`config.mk`:
```
export PLATFORM = asap7
export DESIGN_NAME = inv_mix_columns_iter_flat
export DESIGN_NICKNAME = d
export VERILOG_FILES = /design/src/rtl/aes_pkg.sv /design/src/rtl/inv_mix_columns_iter_if.sv /design/src/rtl/inv_mix_col.sv /design/src/rtl/inv_mix_columns_iter.sv /design/src/flat_wrapper.sv
export SDC_FILE = /design/constraint.sdc
export NUM_CORES = 1
export LEC_CHECK = 0
export BUFFER_PORTS_ARGS = -buffer_cell BUFx2_ASAP7_75t_R
export CORE_ASPECT_RATIO = 0.9
export CORE_UTILIZATION = 38
export CORNER = WC
export CTS_BUF_LIST = BUFx8_ASAP7_75t_R
export DETAILED_ROUTE_END_ITERATION = 6
export PLACE_DENSITY = 0.58
export SLEW_MARGIN = 40
export SYNTH_ARGS = -nofsm -noshare
export SYNTH_HDL_FRONTEND = slang
export SYNTH_SLANG_ARGS = --single-unit
export TNS_END_PERCENT = 50
```
`constraint.sdc`:
```
# times in ps, capacitances in fF
create_clock -name clk -period 870 [get_ports clk]
set_clock_uncertainty 5 [all_clocks]
set_input_delay 130.5 -clock clk [delete_from_list [all_inputs] [get_ports clk]]
set_output_delay 130.5 -clock clk [all_outputs]
set_load 5 [all_outputs]
```
`src/rtl/aes_pkg.sv`:
```
// Shared AES decryption definitions: GF(2^8) helpers for the InvMixColumns
// coefficients, engine FSM state encoding and datapath widths.
package aes_pkg;

    localparam int         COL_W    = 32;
    localparam int         STATE_W  = 128;
    localparam int         NUM_COLS = STATE_W / COL_W;
    localparam logic [7:0] GF_POLY  = 8'h1B;   // low byte of x^8+x^4+x^3+x+1

    typedef enum logic [1:0] {
        IDLE = 2'd0,
        BUSY = 2'd1,
        DONE = 2'd2
    } fsm_state_t;

    // Multiply by x in GF(2^8), folding the carry back in with the reduction byte.
    function automatic logic [7:0] xtime(input logic [7:0] b);
        return {b[6:0], 1'b0} ^ (b[7] ? GF_POLY : 8'h00);
    endfunction

    // The four inverse coefficients share one xtime chain of depth 3:
    // 09 = x3^1, 0b = x3^x1^1, 0d = x3^x2^1, 0e = x3^x2^x1.
    function automatic logic [7:0] gf_mul_09(input logic [7:0] b);
        logic [7:0] x1, x2, x3;
        x1 = xtime(b);
        x2 = xtime(x1);
        x3 = xtime(x2);
        return x3 ^ b;
    endfunction

    function automatic logic [7:0] gf_mul_0b(input logic [7:0] b);
        logic [7:0] x1, x2, x3;
        x1 = xtime(b);
        x2 = xtime(x1);
        x3 = xtime(x2);
        return x3 ^ x1 ^ b;
    endfunction

    function automatic logic [7:0] gf_mul_0d(input logic [7:0] b);
        logic [7:0] x1, x2, x3;
        x1 = xtime(b);
        x2 = xtime(x1);
        x3 = xtime(x2);
        return x3 ^ x2 ^ b;
    endfunction

    function automatic logic [7:0] gf_mul_0e(input logic [7:0] b);
        logic [7:0] x1, x2, x3;
        x1 = xtime(b);
        x2 = xtime(x1);
        x3 = xtime(x2);
        return x3 ^ x2 ^ x1;
    endfunction

endpackage

```
`src/rtl/inv_mix_columns_iter_if.sv`:
```
// Valid/ready bus carrying a full AES state into and out of the engine.
interface inv_mix_columns_iter_if;
    import aes_pkg::*;

    logic               in_valid;
    logic               in_ready;
    logic [STATE_W-1:0] state_in;
    logic               out_valid;
    logic               out_ready;
    logic [STATE_W-1:0] state_out;

    // Upstream/downstream side that feeds states and takes results.
    modport master (
        output in_valid,
        output state_in,
        output out_ready,
        input  in_ready,
        input  out_valid,
        input  state_out
    );

    // Engine side.
    modport slave (
        input  in_valid,
        input  state_in,
        input  out_ready,
        output in_ready,
        output out_valid,
        output state_out
    );

endinterface

```
`src/rtl/inv_mix_col.sv`:
```
// Combinational InvMixColumns for one 32-bit column; row 0 byte is the MSB.
module inv_mix_col
    import aes_pkg::*;
(
    input  logic [COL_W-1:0] col,
    output logic [COL_W-1:0] mixed
);

    logic [7:0] s [4];

    // Each output row is the same circulant row of coefficients rotated by
    // the row index: 0e on its own byte, then 0b, 0d, 09 on the following ones.
    for (genvar gi = 0; gi < 4; gi++) begin : g_row
        assign s[gi] = col[COL_W-1-8*gi -: 8];
        assign mixed[COL_W-1-8*gi -: 8] = gf_mul_0e(s[gi])
                                        ^ gf_mul_0b(s[(gi+1)%4])
                                        ^ gf_mul_0d(s[(gi+2)%4])
                                        ^ gf_mul_09(s[(gi+3)%4]);
    end

endmodule

```
`src/rtl/inv_mix_columns_iter.sv`:
```
// Iterative InvMixColumns engine: loads a 128-bit state, runs one column per
// clock through a single shared column unit, then holds the result until taken.
module inv_mix_columns_iter
    import aes_pkg::*;
(
    input  logic                 clk,
    input  logic                 rst_n,
    inv_mix_columns_iter_if.slave bus
);

    fsm_state_t         state;
    logic [1:0]         col_cnt;
    logic [STATE_W-1:0] work_reg;
    logic [STATE_W-1:0] work_wb;
    logic [COL_W-1:0]   cols [NUM_COLS];
    logic [COL_W-1:0]   col_in;
    logic [COL_W-1:0]   col_out;

    // Split the working state into columns and build the write-back image
    // where only the column currently addressed by col_cnt is replaced.
    for (genvar gi = 0; gi < NUM_COLS; gi++) begin : g_col
        assign cols[gi] = work_reg[STATE_W-1-COL_W*gi -: COL_W];
        assign work_wb[STATE_W-1-COL_W*gi -: COL_W] =
            (col_cnt == 2'(gi)) ? col_out : cols[gi];
    end

    assign col_in = cols[col_cnt];

    inv_mix_col u_col (
        .col   (col_in),
        .mixed (col_out)
    );

    // Handshake outputs come from the registered state; in DONE the engine can
    // take a new state in the same cycle the current result leaves.
    assign bus.in_ready  = (state == IDLE) || ((state == DONE) && bus.out_ready);
    assign bus.out_valid = (state == DONE);
    assign bus.state_out = work_reg;

    // FSM, column counter and working register; col_cnt wraps 3->0 as the
    // last column is written, so it is already 0 for the next state.
    always_ff @(posedge clk or negedge rst_n) begin
        if (!rst_n) begin
            state    <= IDLE;
            col_cnt  <= 2'd0;
            work_reg <= '0;
        end else begin
            case (state)
                IDLE: begin
                    if (bus.in_valid) begin
                        work_reg <= bus.state_in;
                        col_cnt  <= 2'd0;
                        state    <= BUSY;
                    end
                end
                BUSY: begin
                    work_reg <= work_wb;
                    col_cnt  <= col_cnt + 2'd1;
                    if (col_cnt == 2'd3) begin
                        state <= DONE;
                    end
                end
                DONE: begin
                    if (bus.out_ready) begin
                        if (bus.in_valid) begin
                            work_reg <= bus.state_in;
                            col_cnt  <= 2'd0;
                            state    <= BUSY;
                        end else begin
                            state <= IDLE;
                        end
                    end
                end
                default: begin
                    state   <= IDLE;
                    col_cnt <= 2'd0;
                end
            endcase
        end
    end

endmodule

```
`src/flat_wrapper.sv`:
```
// flat-port wrapper written by rule: the top's interface ports become plain ports
module inv_mix_columns_iter_flat import aes_pkg::*;
  (clk, rst_n, bus_in_valid, bus_state_in, bus_out_ready, bus_in_ready, bus_out_valid, bus_state_out);
  inv_mix_columns_iter_if bus_i ();
  input  logic clk;
  input  logic rst_n;
  input wire logic [$bits(bus_i.in_valid)-1:0] bus_in_valid;
  input wire logic [$bits(bus_i.state_in)-1:0] bus_state_in;
  input wire logic [$bits(bus_i.out_ready)-1:0] bus_out_ready;
  output wire logic [$bits(bus_i.in_ready)-1:0] bus_in_ready;
  output wire logic [$bits(bus_i.out_valid)-1:0] bus_out_valid;
  output wire logic [$bits(bus_i.state_out)-1:0] bus_state_out;
  assign bus_i.in_valid = bus_in_valid;
  assign bus_i.state_in = bus_state_in;
  assign bus_i.out_ready = bus_out_ready;
  assign bus_in_ready = bus_i.in_ready;
  assign bus_out_valid = bus_i.out_valid;
  assign bus_state_out = bus_i.state_out;
  inv_mix_columns_iter u_core (.clk(clk), .rst_n(rst_n), .bus(bus_i));
endmodule
```
==> results_dict.tcl, run 1 <==
set metrics [dict create \
    period_needed_ps 823.7 \
    critical_path.startpoint_type "flop" \
    cts_resized 0 \
    slew_headroom_pct 47.66 \
    vias_in_the_first_global_route 15740 \
    crit_start "u_core.col_cnt[0]$_DFFE_PN0P_" \
    count_of_routing_violations_after_the_opening_detailed_route_iteration 364 \
    worst_pin_slew_ps 167.5 \
    floorplan_row_count 82 \
    hold_crit_path_type "in -> async" \
    report.final.slew_viol_count 0 \
    critical_path.endpoint_type "flop" \
    nNetsFinal 1983 \
    most_frequent_standard_cell_in_the_layout_excluding_fill_and_tap_cells "BUFx2_ASAP7_75t_R" \
    place_hpwl_um 6129 \
    grt_setup_unrepaired "no" \
    timing.final.setup_violations 0 \
    path_common_cell "OA211x2_ASAP7_75t_R" \
    grt_first_pass_wirelength_um 10230 \
    layout-area-overhead-vs-synth_pct 15.79 \
    ant_diodes 0 \
    sequential_element_share_of_the_synthesized_area_pct 23.51 \
    sum_of_negative_setup_slack_ps 0 \
    worstPathBufferInverterCount 3 \
    cts_tree "built" \
    routed_wirelength_um 7404 \
    cp.depth 11 \
    cts_buffer_depth 2 \
    r2r-end "u_core.bus.state_out[91]$_DFFE_PN0P_" \
    postSynthRegisterBits 132 \
    track_usage_pct 13.11 \
    clkSlewWorstSetupHoldPaths_ps 26 \
    final_min_period_over_clock_period_pct 94.68 \
    cap_viol_max_count 0 \
    worst_path_max_delay_cell "DFFASRHQNx1_ASAP7_75t_R" \
    cts_htree_levels 4 \
    async_set_reset_flop_share_out_of_synthesis_pct 100.0 \
    critPathArrivalTime_ps 882 \
    syn_inst 1482 \
    clock-sinks 132 \
    synth_warnings 1 \
    clock_latency_ps 103 \
    port_buffers 261 \
    timing.setup.critical_path_class "reg -> reg" \
    post_route_ant_nets 0 \
    drc_errors 0 \
    post-cts-setup-buffer-count 0 \
    die_h_um 24.45 \
    die_w_um 26.94 \
    layout.core_utilization_pct 44.71 \
    number_of_placed_i_o_pins 262 \
    cp_max_fo 17 \
    crit_path_max_incr_delay_ps 118 \
    reg2reg_slack_ps 46 \
    drive_gt1_share_pct 50.80 \
    synth_cell_types 34 \
    fmaxAchievable_mhz 1214 \
    drt-pass1-iter-count 5 \
    die_area_um2 658.8 \
    crit_required_ps 928 \
    number_of_buffers_created_by_cts 17 \
    dr_total_vias 18110 \
    synth_top_flop_cell "DFFASRHQNx1_ASAP7_75t_R" \
    timing_hold_violations_final 0 \
    initial_core_util_pct 38.61 \
    vias_per_cell 8.932 \
    cp_cell_sequence "INVx6, BUFx6f, BUFx3, AOI211x1, OA211x2, OA211x2, OA211x2, OR4x1, AOI22x1, OA21x2, OA22x2" \
    holdBufCountCts 0 \
    run_status "finished clean" \
    cts.root.buffer_cell "BUFx8_ASAP7_75t_R" \
    gp_congestion 0.6859 \
    launch_instance_of_the_worst_register_to_register_path "u_core.col_cnt[0]$_DFFE_PN0P_" \
    hold-worst-slack_ps 31.52 \
    dominant_delay_contributor_by_cell_family_on_the_critical_path "compound AO/OA/AOI/OAI gates" \
    grt_start_max_net_pins 75 \
    reg2reg_depth 11 \
    synth_area_um2 212.8 \
    avgSynthCellArea_um2 0.1436 \
    fp.coreArea_um2 551.2 \
    wl_per_cell_um 3.651 \
    most-common-layout-cells "270 x BUFx2_ASAP7_75t_R, 177 x AND2x2_ASAP7_75t_R, 156 x AO211x2_ASAP7_75t_R" \
    filler_cell_count 2717 \
    globalRouteOverflowTotal 0 \
]
## state kept, by name (all words and copies together), names as in the netlist
register and flops:
u_core.state 2, u_core.col_cnt 2, u_core.bus.state_out 128
## worst max path at each step
stage / end / slack [ps]
after detailed placement: u_core.bus.state_out[118]$_DFFE_PN0P_ / 64
after CTS: u_core.bus.state_out[91]$_DFFE_PN0P_ / 61
after global placement: u_core.bus.state_out[118]$_DFFE_PN0P_ / 68
final: u_core.bus.state_out[91]$_DFFE_PN0P_ / 46
after floorplan: u_core.bus.state_out[20]$_DFFE_PN0P_ / 189
after global routing: u_core.bus.state_out[91]$_DFFE_PN0P_ / 34
## Yosys cell counts (all sizes together) (4+ instances only)
cell / count / area share, %
AOI22: 60 / 4.1
OR3: 32 / 1.3
INV: 132 / 2.8
DFFASRHQN: 132 / 24
OAI21: 33 / 1.8
NAND2: 26 / 1.1
XOR2: 14 / 1.1
OA22: 33 / 2.3
AND3: 25 / 1.0
AO211: 156 / 17
AOI21: 57 / 3.1
OA21: 34 / 1.6
NOR2: 10 / 0.41
OR4: 11 / 0.53
BUF: 92 / 4.0
AOI211: 73 / 6.0
AND4: 16 / 0.77
OAI22: 15 / 1.0
AO21: 139 / 5.7
NAND3: 6 / 0.45
AO22: 16 / 0.99
AND2: 177 / 7.3
OA211: 107 / 5.9
XNOR2: 76 / 5.7
OR2: 4 / 0.16
## logic make-up (layout without fill, tap and decap cells)
family	Yosys count	in the layout	share of synthesized area [%]
AND/OR/NAND/NOR	309	309	13.16
AO/OA/AOI/OAI	726	726	49.81
other	1	132	0.02055
buffers and inverters	224	475	6.714
flip-flops	132	132	23.51
XOR/XNOR	90	90	6.783
## stage by stage
stage,area [um^2],std cells,setup slack (ps)
3_5_place_dp,238.6,1984,64.27
6_report,246.4,2028,46.33
3_3_place_gp,236.8,1972,68.11
4_1_cts,243.2,2016,61.12
5_1_grt,246.4,2028,34.43
2_1_floorplan,218.5,1613,189.4
## worst reg2reg max path: stages (launching register included)
cell and delay [ps]:
DFFASRHQNx1_ASAP7_75t_R 118, INVx6_ASAP7_75t_R 43, BUFx6f_ASAP7_75t_R 52, BUFx3_ASAP7_75t_R 66, AOI211x1_ASAP7_75t_R 98, OA211x2_ASAP7_75t_R 101, OA211x2_ASAP7_75t_R 61, OA211x2_ASAP7_75t_R 63
OR4x1_ASAP7_75t_R 67, AOI22x1_ASAP7_75t_R 25, OA21x2_ASAP7_75t_R 52, OA22x2_ASAP7_75t_R 41
## cell type report
type	count	area (um^2)	share of cell area (%)
Clock inverter	14	1.473	0.5976
Timing Repair Buffer	311	26.86	10.90
Multi-Input combinational cell	1125	148.5	60.25
Sequential cell	132	50.04	20.31
Inverter	132	5.890	2.390
Clock buffer	18	3.149	1.278
Tap cell	164	4.782	1.941
Tie cell	132	5.774	2.343
## layer usage
metal / routed length [um] / vias up / track usage [%] / part of all wire, %
M3: 3337 / 1509 / 24.68 / 45
M7: 0 / - / 0 / 0
M4: 1003 / 259 / 5.871 / 14
M5: 315 / 8 / 3.679 / 4.3
M6: 9 / 0 / 0 / 0.12
M2: 2738 / 10190 / 30.09 / 37
M1: - / 6149 / - / -
Power of run 1 is left out: the tool's default activity adds up to more than one toggle a clock period on the data nets, which glitch-free logic cannot reach.
==> inputs of run 2 (changes only) <==
CORE_MARGIN = 2   (was default)
==> run 2 against run 1 <==
Compared with the run above:
- register-to-register slack improved by 13 ps
- non-clock buffer count rose by 6
- largest cell class unchanged
- setup slack improved by 13 ps
- count of clock-buffer cells in the layout rose by 1
- first-iteration DRC count rose by 54%
- global-route usage fell by 1.8 points
- maximum frequency rose by 1.7%
- via count fell by 0.15%
- die area rose by 16%
==> results_dict.tcl, run 2 (same netlist as run 1, synthesis figures left out) <==
set metrics [dict create \
    clock_latency_ps 98 \
    number_of_buffers_created_by_cts 17 \
    cts_resized 0 \
    dominant_delay_contributor_by_cell_family_on_the_critical_path "compound AO/OA/AOI/OAI gates" \
    holdBufCountCts 0 \
    vias_per_cell 8.896 \
    crit_path_max_incr_delay_ps 122 \
    timing.final.setup_violations 0 \
    hold_crit_path_type "in -> async" \
    initial_core_util_pct 38.70 \
    cts_htree_levels 4 \
    drt-pass1-iter-count 4 \
    layout.core_utilization_pct 44.67 \
    run_status "finished clean" \
    grt_setup_unrepaired "no" \
    cts_tree "built" \
    drc_errors 0 \
    gp_congestion 0.6686 \
    track_usage_pct 11.35 \
    critical_path.endpoint_type "flop" \
    wl_per_cell_um 3.685 \
    critical_path.startpoint_type "flop" \
    fmaxAchievable_mhz 1234 \
    worst_path_max_delay_cell "DFFASRHQNx1_ASAP7_75t_R" \
    largest_reg_flops 128 \
    globalRouteOverflowTotal 0 \
    clkSlewWorstSetupHoldPaths_ps 25 \
    post-cts-setup-buffer-count 0 \
    post_dp_cell_area_um2 239.2 \
    die_w_um 28.94 \
    drive_gt1_share_pct 50.99 \
    final_min_period_over_clock_period_pct 93.14 \
    design_area_um2 245.7 \
    place_hpwl_um 6258 \
    sum_of_negative_setup_slack_ps 0 \
    report.final.slew_viol_count 0 \
    period_needed_ps 810.3 \
    die_h_um 26.45 \
    ant_diodes 0 \
    crit_required_ps 924 \
    cts_buffer_depth 2 \
    launch_instance_of_the_worst_register_to_register_path "u_core.col_cnt[0]$_DFFE_PN0P_" \
    critPathArrivalTime_ps 864 \
    hold-worst-slack_ps 21.16 \
    floorplan_row_count 82 \
    timing.setup.critical_path_class "reg -> reg" \
    clock-sinks 132 \
    cap_viol_max_count 0 \
    vias_in_the_first_global_route 15480 \
    cp_max_fo 21 \
    nNetsFinal 1989 \
    fp.coreArea_um2 550.0 \
    port_buffers 261 \
    grt_start_max_net_pins 86 \
    crit_start "u_core.col_cnt[0]$_DFFE_PN0P_" \
    routed_wirelength_um 7491 \
    worst_pin_slew_ps 187.9 \
    slew_headroom_pct 41.28 \
    most_frequent_standard_cell_in_the_layout_excluding_fill_and_tap_cells "BUFx2_ASAP7_75t_R" \
    number_of_placed_i_o_pins 262 \
    filler_cell_count 2796 \
    grt_first_pass_wirelength_um 10400 \
    layout-area-overhead-vs-synth_pct 15.44 \
    worstPathBufferInverterCount 2 \
    cp_cell_sequence "INVx6, BUFx6f, AOI211x1, OA211x2, OA211x2, OR4x1, AND4x1, OR3x1, AO21x1, AOI22x1" \
    most-common-layout-cells "275 x BUFx2_ASAP7_75t_R, 177 x AND2x2_ASAP7_75t_R, 156 x AO211x2_ASAP7_75t_R" \
    die_area_um2 765.6 \
    path_common_cell "OA211x2_ASAP7_75t_R" \
    dr_total_vias 18090 \
    post_route_ant_nets 0 \
    count_of_routing_violations_after_the_opening_detailed_route_iteration 559 \
    timing_hold_violations_final 0 \
    cts.root.buffer_cell "BUFx8_ASAP7_75t_R" \
]
[run 2: cell count changes in the layout (fill, tap and decap cells not counted), sizes merged]
cell / previous run / this run
BUF: 329 / 336
CKINVDC: 1 / 0
INV: 145 / 144
[run 2: stage by stage]
| stage | setup slack (ps) | std cells |
|---|---|---|
| after floorplan | 189.4 | 1613 |
| after global placement | 73.74 | 1978 |
| after detailed placement | 75.95 | 1995 |
| after CTS | 73.99 | 2026 |
| after global routing | 49.34 | 2033 |
| final | 59.72 | 2033 |
[run 2: path summary, 6_finish.rpt]
path                                                    endpoint  slack, ps  cells after the start
max                         u_core.bus.state_out[33]$_DFFE_PN0P_         60                     10
min                         u_core.bus.state_out[57]$_DFFE_PN0P_         21                      1
max reg2reg                 u_core.bus.state_out[33]$_DFFE_PN0P_         60                     10
min reg2reg                 u_core.bus.state_out[12]$_DFFE_PN0P_         80                      1
max in group asynchronous   u_core.bus.state_out[38]$_DFFE_PN0P_        625                      4
min in group clk           u_core.bus.state_out[101]$_DFFE_PN0P_         61                      3
[run 2: layer usage]
metal | vias up | global-route usage, % | wire [um]
M1 | 6160 | - | -
M2 | 10150 | 25.82 | 2743
M3 | 1525 | 21.19 | 3374
M4 | 251 | 5.411 | 1031
M5 | 0 | 3.329 | 342
M6 | 0 | 0 | 0
M7 | - | 0 | 0
[run 2: area by class of cell]
cell class	count	area [um^2]	share of cell area (%)
multi-input cells	1125	148.5	60.43
repair buffers	317	26.40	10.75
clock buffers	19	3.324	1.353
clock inverters	12	0.9914	0.4036
tie cells	132	5.774	2.350
flip-flops and latches	132	50.04	20.37
well taps	164	4.782	1.947
inverters	132	5.890	2.398
Power of run 2 is left out for the same reason.
==> inputs of run 3 (changes only) <==
REMOVE_ABC_BUFFERS = 1   (was default)
==> run 3 against run 2 <==
Compared with the run above:
- setup slack lost 6.6 ps
- sequential share of layout area is essentially flat
- count of clock-buffer cells in the layout unchanged
- die area unchanged
- maximum frequency is 0.80% lower
- critical path depth unchanged
- hold slack better by 4.9 ps
- highest routed layer unchanged
- register-to-register slack worse by 7 ps
- cell count hardly changed
- non-clock buffer count fell by 3
- utilization is 0.087 points higher
==> results_dict.tcl, run 3 (same netlist as run 1, synthesis figures left out) <==
set metrics [dict create \
    run_status "finished clean" \
    cap_viol_max_count 0 \
    crit_start "u_core.col_cnt[0]$_DFFE_PN0P_" \
    crit_required_ps 926 \
    floorplan_row_count 82 \
    vias_per_cell 8.723 \
    place_hpwl_um 5698 \
    clkSlewWorstSetupHoldPaths_ps 24 \
    post_dp_cell_area_um2 239.0 \
    grt_first_pass_wirelength_um 9933 \
    cp_max_fo 45 \
    die_h_um 26.45 \
    critical_path.startpoint_type "flop" \
    most-common-layout-cells "274 x BUFx2_ASAP7_75t_R, 177 x AND2x2_ASAP7_75t_R, 156 x AO211x2_ASAP7_75t_R" \
    launch_instance_of_the_worst_register_to_register_path "u_core.col_cnt[0]$_DFFE_PN0P_" \
    timing_hold_violations_final 0 \
    nNetsFinal 1986 \
    clock_latency_ps 101 \
    most_frequent_standard_cell_in_the_layout_excluding_fill_and_tap_cells "BUFx2_ASAP7_75t_R" \
    port_buffers 261 \
    final_min_period_over_clock_period_pct 93.89 \
    timing.final.setup_violations 0 \
    dr_total_vias 17720 \
    wl_per_cell_um 3.466 \
    holdBufCountCts 0 \
    critPathArrivalTime_ps 873 \
    worst_pin_slew_ps 172.6 \
    clock-sinks 132 \
    timing.setup.critical_path_class "reg -> reg" \
    reg2reg_depth 10 \
    grt_setup_unrepaired "no" \
    die_area_um2 765.6 \
    fmaxAchievable_mhz 1224 \
    wl_m4_um 870 \
    drc_errors 0 \
    hold-worst-slack_ps 26.06 \
    cts_resized 0 \
    globalRouteOverflowTotal 0 \
    slew_headroom_pct 46.07 \
    count_of_routing_violations_after_the_opening_detailed_route_iteration 380 \
    ant_diodes 0 \
    cts_buffer_depth 2 \
    routed_wirelength_um 7040 \
    gp_congestion 0.6533 \
    critical_path.endpoint_type "flop" \
    drt-m2-wl_um 2634 \
    number_of_buffers_created_by_cts 17 \
    layout-area-overhead-vs-synth_pct 15.67 \
    crit_path_max_incr_delay_ps 126 \
    post-cts-setup-buffer-count 0 \
    track_usage_pct 10.72 \
    fp.coreArea_um2 550.0 \
    cts_htree_levels 4 \
    post_route_ant_nets 0 \
    die_w_um 28.94 \
    number_of_placed_i_o_pins 262 \
    drt-pass1-iter-count 4 \
    design_area_um2 246.2 \
    cts.root.buffer_cell "BUFx8_ASAP7_75t_R" \
    m3_wl_post_dr_um 3222 \
    period_needed_ps 816.8 \
    cp_cell_sequence "INVx8, BUFx2, AOI211x1, OA211x2, OR3x1, OA211x2, OA22x2, OR3x1, AND3x1, OAI22x1" \
    worst_path_max_delay_cell "DFFASRHQNx1_ASAP7_75t_R" \
    grt_start_max_net_pins 75 \
    initial_core_util_pct 38.70 \
    report.final.slew_viol_count 0 \
    hold_crit_path_type "in -> async" \
    drive_gt1_share_pct 50.99 \
    vias_in_the_first_global_route 15530 \
    cts_tree "built" \
    largest_reg_flops 128 \
]
## run 3: cell count changes in the layout (fill, tap and decap cells not counted), moves of 2 or more
cell | before | now
BUFx5_ASAP7_75t_R | 2 | 8
AO21x2_ASAP7_75t_R | 2 | 4
BUFx16f_ASAP7_75t_R | 6 | 8
AO21x1_ASAP7_75t_R | 137 | 135
BUFx12_ASAP7_75t_R | 0 | 4
BUFx10_ASAP7_75t_R | 2 | 0
BUFx3_ASAP7_75t_R | 17 | 9
INVx5_ASAP7_75t_R | 4 | 1
BUFx6f_ASAP7_75t_R | 14 | 11
INVx3_ASAP7_75t_R | 2 | 4
## run 3: final timing paths
| path | slack, ps | end |
|---|---|---|
| worst max-delay path | 53 | u_core.bus.state_out[29]$_DFFE_PN0P_ |
| worst min-delay path | 26 | u_core.bus.state_out[108]$_DFFE_PN0P_ |
| worst max register to register | 53 | u_core.bus.state_out[29]$_DFFE_PN0P_ |
| worst min register to register | 79 | u_core.bus.state_out[76]$_DFFE_PN0P_ |
| max in group asynchronous | 618 | u_core.bus.state_out[32]$_DFFE_PN0P_ |
| min in group clk | 58 | u_core.bus.state_out[52]$_DFFE_PN0P_ |
## run 3: critical path, delay by kind of cell (launching register included)
kind / cells / cell delay (ps)
AOI/OAI and AO/OA: 5 / 322
buffers and inverters: 2 / 156
DFF: 1 / 126
and+or+nand+nor: 3 / 149
## run 3: area by class of cell
| cell class | instances | area [um^2] |
|---|---|---|
| Fill cell | 2835 | 303.8 |
| Tap cell | 164 | 4.782 |
| Clock inverter | 13 | 1.021 |
| Clock buffer | 19 | 3.324 |
| Inverter | 132 | 5.919 |
| Timing Repair Buffer | 314 | 26.80 |
| Multi-Input combinational cell | 1125 | 148.5 |
| Sequential cell | 132 | 50.04 |
| Tie cell | 132 | 5.774 |
## run 3: stage by stage
step | util (%) | instances | setup TNS [ps] | setup slack, ps
2_1_floorplan | - | 1521 | -52934 | -443.3
3_3_place_gp | 43.08 | 1977 | 0 | 71.87
3_5_place_dp | 43.45 | 1989 | 0 | 66.55
4_1_cts | 44.24 | 2021 | 0 | 62.52
5_1_grt | 44.76 | 2031 | 0 | 27.88
6_report | 44.76 | 2031 | 0 | 53.16
## run 3: routing by layer
metal  track usage, %  vias up  part of all wire (%)
M2              23.59     9970                    37
M6                  0        0                     0
M3              20.40     1339                    46
M1                  -     6155                     -
M4              5.190      252                    12
M7                  0        -                     0
M5              3.396        0                   4.4
Power of run 3 is left out for the same reason.
